--- config.mk ---
export PLATFORM = asap7
export DESIGN_NAME = cpu_phase_gen
export DESIGN_NICKNAME = d
export VERILOG_FILES = /design/src/rtl/cpu_phase_gen.sv
export SDC_FILE = /design/constraint.sdc
export NUM_CORES = 1
export LEC_CHECK = 0
export BUFFER_PORTS_ARGS = -buffer_cell BUFx4_ASAP7_75t_R
export CELL_PAD_IN_SITES_DETAIL_PLACEMENT = 0
export CELL_PAD_IN_SITES_GLOBAL_PLACEMENT = 1
export CORE_UTILIZATION = 41
export CORNER = BC
export CTS_CLUSTER_SIZE = 10
export DETAILED_ROUTE_END_ITERATION = 12
export GPL_ROUTABILITY_DRIVEN = 0
export GPL_TIMING_DRIVEN = 0
export PLACE_DENSITY = 0.76
export SYNTH_ARGS = -nofsm -noshare
export SYNTH_HDL_FRONTEND = slang
export SYNTH_SLANG_ARGS = --single-unit
--- constraint.sdc ---
# times in ps, capacitances in fF
create_clock -name clk -period 215 [get_ports clk]
set_input_delay 32.25 -clock clk [delete_from_list [all_inputs] [get_ports clk]]
set_output_delay 32.25 -clock clk [all_outputs]
set_load 5 [all_outputs]
--- src/rtl/cpu_phase_gen.sv ---
// Eight-phase instruction-cycle generator with cpu reset sequencing and run/stop/step control.
// Optional breakpoint compare is enabled by defining CPU_PHASE_BKPT_EN.
module cpu_phase_gen #(
   parameter int RST_HOLD = 4,
   parameter int CNT_W    = 16
) (
   input  logic             clk,
   input  logic             rst_,
   input  logic             halt,
   input  logic             run_req,
   input  logic             stop_req,
   input  logic             step_req,
`ifdef CPU_PHASE_BKPT_EN
   input  logic             bkpt_en,
   input  logic [CNT_W-1:0] bkpt_cnt,
`endif
   output logic             cpu_rst_,
   output logic             cntrl_clk,
   output logic             alu_clk,
   output logic             fetch,
   output logic             halted,
   output logic             step_done,
   output logic [CNT_W-1:0] instr_cnt
);

   typedef enum logic [2:0] {BOOT, IDLE, RUN, STEP, HALTED} state_t;

   state_t           state_reg, state_next;
   logic [2:0]       ph_reg, ph_next;
   logic [3:0]       hold_reg, hold_next;
   logic             cpu_rst_reg, cpu_rst_next;
   logic             cntrl_clk_reg, cntrl_clk_next;
   logic             alu_clk_reg, alu_clk_next;
   logic             fetch_reg, fetch_next;
   logic             halted_reg, halted_next;
   logic             step_done_reg, step_done_next;
   logic [CNT_W-1:0] cnt_reg, cnt_next;
   logic             stop_reg, stop_next;

   logic [CNT_W-1:0] cnt_inc;
   logic             boundary;
   logic             bkpt_hit;

   assign cnt_inc  = cnt_reg + CNT_W'(1);
   assign boundary = (ph_reg == 3'd7);

`ifdef CPU_PHASE_BKPT_EN
   assign bkpt_hit = bkpt_en && (cnt_inc == bkpt_cnt);
`else
   assign bkpt_hit = 1'b0;
`endif

   always_ff @(posedge clk or negedge rst_) begin
      if (!rst_) begin
         state_reg     <= BOOT;
         ph_reg        <= 3'd0;
         hold_reg      <= 4'd0;
         cpu_rst_reg   <= 1'b0;
         cntrl_clk_reg <= 1'b0;
         alu_clk_reg   <= 1'b0;
         fetch_reg     <= 1'b1;
         halted_reg    <= 1'b0;
         step_done_reg <= 1'b0;
         cnt_reg       <= '0;
         stop_reg      <= 1'b0;
      end else begin
         state_reg     <= state_next;
         ph_reg        <= ph_next;
         hold_reg      <= hold_next;
         cpu_rst_reg   <= cpu_rst_next;
         cntrl_clk_reg <= cntrl_clk_next;
         alu_clk_reg   <= alu_clk_next;
         fetch_reg     <= fetch_next;
         halted_reg    <= halted_next;
         step_done_reg <= step_done_next;
         cnt_reg       <= cnt_next;
         stop_reg      <= stop_next;
      end
   end

   always_comb begin
      state_next     = state_reg;
      ph_next        = ph_reg;
      hold_next      = hold_reg;
      cpu_rst_next   = cpu_rst_reg;
      halted_next    = halted_reg;
      step_done_next = 1'b0;
      cnt_next       = cnt_reg;
      stop_next      = stop_reg;

      case (state_reg)
         BOOT: begin
            hold_next = hold_reg + 4'd1;
            if (hold_next == 4'(RST_HOLD)) begin
               cpu_rst_next = 1'b1;
               state_next   = IDLE;
            end
         end
         IDLE: begin
            if (run_req)       state_next = RUN;
            else if (step_req) state_next = STEP;
         end
         RUN: begin
            ph_next = ph_reg + 3'd1;
            if (stop_req) stop_next = 1'b1;
            if (boundary) begin
               cnt_next = cnt_inc;
               // a stop arriving on the boundary clock itself still parks here
               if (halt || stop_reg || stop_req || bkpt_hit) begin
                  state_next  = HALTED;
                  halted_next = 1'b1;
                  stop_next   = 1'b0;
               end
            end
         end
         STEP: begin
            ph_next = ph_reg + 3'd1;
            if (boundary) begin
               cnt_next       = cnt_inc;
               state_next     = HALTED;
               halted_next    = 1'b1;
               step_done_next = 1'b1;
            end
         end
         HALTED: begin
            if (step_req) begin
               state_next  = STEP;
               halted_next = 1'b0;
            end else if (run_req && !halt && !stop_req) begin
               state_next  = RUN;
               halted_next = 1'b0;
            end
         end
         default: state_next = BOOT;
      endcase

      // parked states hold ph at 0, which decodes to the parked output pattern
      cntrl_clk_next = ph_next[0];
      fetch_next     = ~ph_next[2];
      alu_clk_next   = (ph_next == 3'd6);
   end

   assign cpu_rst_  = cpu_rst_reg;
   assign cntrl_clk = cntrl_clk_reg;
   assign alu_clk   = alu_clk_reg;
   assign fetch     = fetch_reg;
   assign halted    = halted_reg;
   assign step_done = step_done_reg;
   assign instr_cnt = cnt_reg;

endmodule

==> summary.md, run 1 <==
Of the total power, the share spent switching nets is 36.50%. The required arrival time at the worst endpoint came out at 239 ps. The initial utilization of the core area, before any placement, comes to 42.31%.

The detailed router placed 1467 vias in this run. The tools report the CTS buffer count as 5. Excluding fillers, the count of instances in the completed layout stands at 271. Summed over all cells, the static leakage comes to 15.65 nW.

The final worst hold slack is 1.388 ps. For this run, the leading register cell type out of synthesis is DFFASRHQNx1_ASAP7_75t_R. The tools report the max-capacitance violation count as 0. Fill cells in the final layout number 287. Entering global routing, the biggest net connects 33 pins. TritonCTS built the clock tree.

Clock-pin slew was measured on the worst setup and hold paths at 22 ps. After the first detailed-routing iteration, the DRC count stood at 14. In the routed layout, each cell is associated on average with a via count of 5.413. The initialized floorplan defines 27 standard-cell rows. In the routed design, unresolved DRC markers number 0. The max-slew violation count is 0.

The min-delay analysis places its worst path in the category in -> async. After synthesis, the cell types taking the most area are DFFASRHQNx1_ASAP7_75t_R, XNOR2x2_ASAP7_75t_R, INVx1_ASAP7_75t_R, AND2x2_ASAP7_75t_R, NOR2x1_ASAP7_75t_R. Dominant cell type by area after synthesis: DFFASRHQNx1_ASAP7_75t_R. The area growth from synthesis to layout is 30.99%. The final antenna diode count is 0, and the share of final-layout standard cells stronger than drive strength 1 is 38.71%. Dividing the detail-routed wire length by the instance count gives 1.380 µm. The switching power came out at 0.0003146 W.

Internal cell power: 0.0005473 W. The sequential fraction of the synthesis area is 53.16%. The run gives 0.005906 V as the worst supply voltage drop on vdd. Ranked by instance count, the synthesized netlist is headed by DFFASRHQNx1_ASAP7_75t_R, INVx1_ASAP7_75t_R, XNOR2x2_ASAP7_75t_R. Maximum fanout along the worst path: 6.

Of all flip-flops after synthesis, the portion carrying an async set or reset was 100.0%. In this run the horizontal extent of the chip is 9.460 µm. Global routing finished with a remaining overflow of 0. At the end of the flow the core is filled with cells to 55.42%.

Setup-violating endpoint count in the final report: 0. The run gives 256 as the number of cells after detailed placement. For the finished layout, the period the worst path requires is 206.9 ps. The first global-routing pass estimated 649 µm of wire. The number of synthesized register bits works out to 32. The flow ran to the end, and the final reports show no timing, DRC or antenna violations.

The arrival time at the worst endpoint was 231 ps; the part of the total power dissipated in combinational logic was 49.0%. Startpoint kind of the worst setup timing path: a register. The cell sitting at the root of the clock tree is a BUFx2_ASAP7_75t_R.

The die covers 89.49 µm². The worst setup path is captured at a register. Of the total power, the clock network draws 16.5%.

Path type of the worst setup path: reg -> reg. For this design the ratio of total power to cell area is 28840 mW/mm². The overall power of the completed layout is 0.0008619 W, and the number of sinks on the clock net is 32.

Measured against its own limit, the worst slew margin works out to 79.38%. The synthesized netlist cell count is 144, and the number of nets with antenna violations after routing is 0. 28 I/O pins were placed. The number of hold violations in the final report was 0; the flip-flop count of the largest register, all copies and words added was 16. The HPWL after detailed placement is 281.1 µm.

The tools report the source-to-sink clock delay at the later pin of the worst-skew pair as 37 ps. Before antenna repair, the detailed router went through 2 iterations. The tools report the maximum root-to-sink buffer count as 2.

Among all cell types in the netlist, the one instantiated most often is DFFASRHQNx1_ASAP7_75t_R. Timing would allow up to 4.833 GHz. Synthesis instantiated 28 different standard cells from the library. For the via count of the first global-routing pass, the log shows 1421. Wire length reported by the detailed router: 374 µm.

The clock skew after layout came out at 3.571 ps. The tools report the layout net count as 223. In this run, flip-flops and latches consume 34.5% of the power.

The per-instance average area after synthesis was 0.1585 µm². For the number of warnings reported in the yosys synthesis log, the log shows 1. Summing every instance area after synthesis gives 22.82 µm².

The H-tree generated during clock tree synthesis spans 2 levels. The die is 9.460 µm tall. The count of buffers from port buffering is 27, and the total track usage is 5.739%. After clock tree synthesis, the flow added hold-fix buffers numbering 0. The final worst-path cycle share was 96.24%; the summed negative setup slack over all endpoints was 0 ps. At the pin with the least slew margin, the transition time is 65.98 ps. Setup repair after global routing left no endpoint under its margin. The core region is 53.93 µm².

The top cell type by area accounts for 53.16% of the synthesized area.
-- logic make-up after synthesis --
kind of cell | share of synthesized area [%]
AO/OA/AOI/OAI | 9.840
XOR/XNOR | 13.42
buffers and inverters | 6.901
flip-flops | 53.16
other | 0.1917
AND/OR/NAND/NOR | 16.49
-- through the flow --
stage,instance area [µm²],worst slack [ps]
5_1_grt,29.89,3.095
6_report,29.89,8.074
2_1_floorplan,24.17,0.3420
3_3_place_gp,28.50,-7.154
4_1_cts,29.87,4.504
3_5_place_dp,28.50,-9.065
-- final timing paths --
| path | from | endpoint | slack (ps) | cells after the start |
|---|---|---|---|---|
| worst max-delay path | ph_reg[2]$_DFF_PN0_ | instr_cnt[15]$_DFFE_PN0P_ | 8 | 6 |
| worst min-delay path | rst_ | instr_cnt[11]$_DFFE_PN0P_ | 1 | 1 |
| worst max register to register | ph_reg[2]$_DFF_PN0_ | instr_cnt[15]$_DFFE_PN0P_ | 8 | 6 |
| worst min register to register | instr_cnt[15]$_DFFE_PN0P_ | instr_cnt[15]$_DFFE_PN0P_ | 42 | 2 |
| max in group asynchronous | rst_ | fetch$_DFF_PN1_ | 175 | 1 |
| min in group clk | run_req | state_reg[2]$_DFFE_PN0P_ | 27 | 3 |
-- placed cells by master (no fill, tap or decap), types with 3 or more instances in the layout --
master                   Yosys  layout
OR4x1_ASAP7_75t_R            3       3
OR3x1_ASAP7_75t_R            5       5
OR2x2_ASAP7_75t_R            4       4
INVx1_ASAP7_75t_R           28      28
AO21x1_ASAP7_75t_R           6       6
BUFx4_ASAP7_75t_R            0      27
BUFx3_ASAP7_75t_R            0       9
DFFASRHQNx1_ASAP7_75t_R     32      32
NOR2x1_ASAP7_75t_R           7       7
AND3x1_ASAP7_75t_R           4       4
OAI21x1_ASAP7_75t_R          5       5
OR5x1_ASAP7_75t_R            3       3
BUFx2_ASAP7_75t_R            2       7
XNOR2x2_ASAP7_75t_R         16      16
AND2x2_ASAP7_75t_R           8       8
TIEHIx1_ASAP7_75t_R          1      32
-- worst max-delay path, stage by stage (launching register included) --
cell                     delay, ps
DFFASRHQNx1_ASAP7_75t_R         47
OR3x1_ASAP7_75t_R               25
OR5x1_ASAP7_75t_R               30
BUFx6f_ASAP7_75t_R              16
OR5x1_ASAP7_75t_R               36
OR3x1_ASAP7_75t_R               29
XNOR2x1_ASAP7_75t_R             10
-- cell type report --
| type | instances | area [µm²] | share of cell area (%) |
|---|---|---|---|
| well taps | 54 | 1.575 | 5.268 |
| multi-input cells | 79 | 9.069 | 30.34 |
| inverters | 29 | 1.283 | 4.293 |
| flip-flops and latches | 32 | 12.13 | 40.59 |
| tie cells | 32 | 1.400 | 4.683 |
| plain buffers | 3 | 0.3062 | 1.024 |
| repair buffers | 35 | 3.455 | 11.56 |
| clock buffers | 7 | 0.6707 | 2.244 |
-- power groups by stage --
| stage | clock [W] | sequential, W | combinational, W |
|---|---|---|---|
| 6_report | 0.000142 | 0.000298 | 0.000422 |
| 5_1_grt | 0.000151 | 0.000301 | 0.000440 |
| 4_1_cts | 0.000145 | 0.000297 | 0.000423 |
| 3_5_place_dp | 0 | 0.000313 | 0.000387 |
| 3_3_place_gp | 0 | 0.000312 | 0.000382 |
| 2_1_floorplan | 0 | 0.000307 | 0.000319 |
-- routing by layer --
metal	share of wire, %	vias to the layer above	routed length [µm]	global-route usage, %
M1	-	565	-	-
M5	3.2	0	12	2.127
M7	0	-	0	0
M3	51	71	191	11.73
M6	0	0	0	0
M2	38	811	141	11.64
M4	7.8	20	29	2.544
-- timing repair --
action | 4_1_cts | 5_1_grt
pin swaps | 4 | 2
resized for setup | 0 | 1
setup buffers | 8 | 0
setup endpoints to repair | 4 | 2
No activity file was read; power rests on OpenSTA's default activity.
==> run 2, diff against run 1 <==
CORE_UTILIZATION = 39   (was 41)
PLACE_DENSITY = 0.73   (was 0.76)
==> run 2 against run 1 <==
- clock-buffer cell count increased by 1
- clock skew decreased by 0.35 ps
- utilization down 3.4 points
- clock power fell by 4%
- register-to-register slack barely moved
- die area is 4.0% higher
- routed wire length up 1.3%
- cell area increased by 0.24%
- critical path depth unchanged
==> summary.md, run 2 (synthesis gave the netlist of run 1 again) <==
The critical path crosses 6 cells after its start point. Biggest cell delay along the critical path: 46 ps. The gate family responsible for the most delay along the worst path was simple AND/OR/NAND/NOR gates. The tools report the master cell of the clock root buffer as BUFx2_ASAP7_75t_R. The die width was 9.648 µm; the pin slew with the least headroom to its limit was 62.42 ps. The logs give 0 for the max-slew violation count and 4.221 ps for the final worst hold slack. Counting cells, the worst reg-to-reg path comes to 6.

The clock input transition at the sequential cells of the worst setup and hold paths was 21 ps; the leakage power was 15.52 nW. The run gives 2 as the maximum root-to-sink buffer count. Dividing total power by cell area gives a power density of 28760 mW/mm². Entering global routing, the biggest net connects 33 pins. The run gives 0 as the residual overflow from global routing. The run finished with clean final reports. Static timing analysis puts the maximum clock frequency at 4.810 GHz.

For the finished layout, the period the worst path requires is 207.9 ps. Data on the critical path is required at its endpoint by 238 ps. The element type at the critical path end is a register.

The post-route netlist has 38.99% of its cells at a drive strength greater than 1. Buffers inserted during clock tree synthesis total 5. The tools report the sequential cell area in the final layout as 12.13 µm². The flip-flop count of the largest register, all copies and words added works out to 16.

Summing internal, switching and leakage power gives 0.0008618 W. For this design the top-level I/O count stands at 28. In the layout the commonest cells are DFFASRHQNx1_ASAP7_75t_R, TIEHIx1_ASAP7_75t_R, INVx1_ASAP7_75t_R, BUFx4_ASAP7_75t_R, XNOR2x2_ASAP7_75t_R. Path category of the worst min-delay check: in -> async. The relative area change from synthesis to final layout works out to 31.31%.

In the finished design, the share of the clock period the worst path needs comes to 96.69%. The H-tree was split into 2 levels. For the area taken by multi-input logic gates, the log shows 9.069 µm². After detailed routing, the wire length on M2 is 136 µm.

For the remaining routing DRC violations, the log shows 0. Global routing consumed, over all layers together, 5.374% of the routing resources. TritonCTS built the clock tree.

After filler insertion, the fill cell instance count of the layout stands at 310. Arrival time at the worst endpoint: 231 ps. Between clock sinks in the finished design, the worst skew comes to 3.225 ps. For the M3 layer wire length in the routed design, the log shows 191 µm.

For the detailed-route via count, the log shows 1487. Setup violations remaining at the end of the flow were counted as 0. The buffering stage count on the worst path with inverters included is 1. For the number of nets with antenna violations after routing, the log shows 0. The floorplan die area was 93.08 µm². The net count of the finished layout is 223. The average routed wire per standard cell was 1.383 µm; the area of the core region was 57.56 µm².

The die height was 9.648 µm; the final antenna diode count was 0. The critical path goes through OR3x1 -> OR5x1 -> BUFx6f -> OR5x1 -> OR3x1 -> XNOR2x1. The worst register-to-register path has a setup slack of 7 ps. M4 wirelength from detailed routing: 38 µm.

The first TritonRoute pass finished after 3 iterations. The critical path starts at ph_reg[2]$_DFF_PN0_. For the via count of the first global-routing pass, the log shows 1440. Of all nets on the critical path, the largest fanout is 8. The total number of placement rows was 28; the wire length reported by the detailed router was 379 µm. The critical path is of the reg -> reg type.

After clock tree synthesis, the flow added hold-fix buffers numbering 0. Headroom to the max-slew limit came out at 80.49%. Across the run, the number of max-cap violations was 0. The count of buffers from port buffering is 27, and the initial core utilization is 39.64%. The critical path ends at instr_cnt[15]$_DFFE_PN0P_. The cell with the largest stage delay on the worst path was DFFASRHQNx1_ASAP7_75t_R. The source-to-sink clock delay at the later pin of the worst-skew pair was 37 ps.

The first-pass GRT wire length is 623 µm. The startpoint identified for the worst register-to-register timing path is ph_reg[2]$_DFF_PN0_. Setup repair after global routing left no endpoint under its margin. The clock drives 32 sinks. The via-per-instance ratio is 5.427, and the number of hold violations in the final report is 0. For this block, the initial DRC count from the detailed router was 25.

VDD sags by at most 0.005102 V. Detailed placement ended at an HPWL of 277.3 µm. The worst setup path is launched from a register. In this run the critical register-to-register path is captured at instr_cnt[15]$_DFFE_PN0P_.
==> run 2: cell types whose count changed in the layout (fill, tap and decap cells not counted), sizes merged <==
cell and change:
BUF +1
==> run 2: how the worst min path moves through the flow <==
stage / to / cells after the start
global route: instr_cnt[11]$_DFFE_PN0P_ / 1
finish: instr_cnt[11]$_DFFE_PN0P_ / 1
detailed placement: instr_cnt[15]$_DFFE_PN0P_ / 2
CTS: instr_cnt[11]$_DFFE_PN0P_ / 1
global placement: instr_cnt[15]$_DFFE_PN0P_ / 2
floorplan: fetch$_DFF_PN1_ / 0
==> run 2: per-layer routing <==
layer | global-route usage [%] | up-vias | share of wire, %
M7 | 0 | - | 0
M6 | 0 | 0 | 0
M1 | - | 567 | -
M4 | 2.721 | 15 | 10
M2 | 10.70 | 832 | 36
M3 | 11.00 | 73 | 50
M5 | 1.892 | 0 | 3.2
==> run 2: layout make-up <==
cell class              count  share of cell area (%)
flip-flops and latches     32                   40.49
multi-input cells          79                   30.27
repair buffers             35                   11.53
well taps                  56                   5.450
tie cells                  32                   4.672
inverters                  29                   4.282
clock buffers               8                   2.287
plain buffers               3                   1.022
==> run 2: timing repair <==
| action | 4_1_cts | 5_1_grt |
|---|---|---|
| pin swaps | 4 | 2 |
| setup endpoints to repair | 4 | 2 |
| setup buffers | 7 | 1 |
| endpoints found under the hold margin | 0 | 0 |
| resized for setup | 0 | 1 |
==> run 2: metrics by stage <==
| stage | cell area, µm² | setup slack (ps) | util (%) | TNS, ps | cells |
|---|---|---|---|---|---|
| after floorplan | 24.17 | 0.3420 | - | 0 | 175 |
| after global placement | 28.56 | -8.020 | 49.62 | -15.43 | 258 |
| after detailed placement | 28.56 | -9.817 | 49.62 | -21.05 | 258 |
| after CTS | 29.86 | 3.196 | 51.87 | 0 | 273 |
| after global routing | 29.96 | 3.094 | 52.05 | 0 | 274 |
| final | 29.96 | 7.121 | 52.05 | 0 | 274 |
==> run 2: where the power goes <==
part | switching, W | internal [W] | total, W
combinational | 0.000206 | 0.000222 | 0.000429
clock | 0.0000722 | 0.0000639 | 0.000136
sequential | 0.0000363 | 0.000261 | 0.000297
total | 0.000315 | 0.000547 | 0.000862
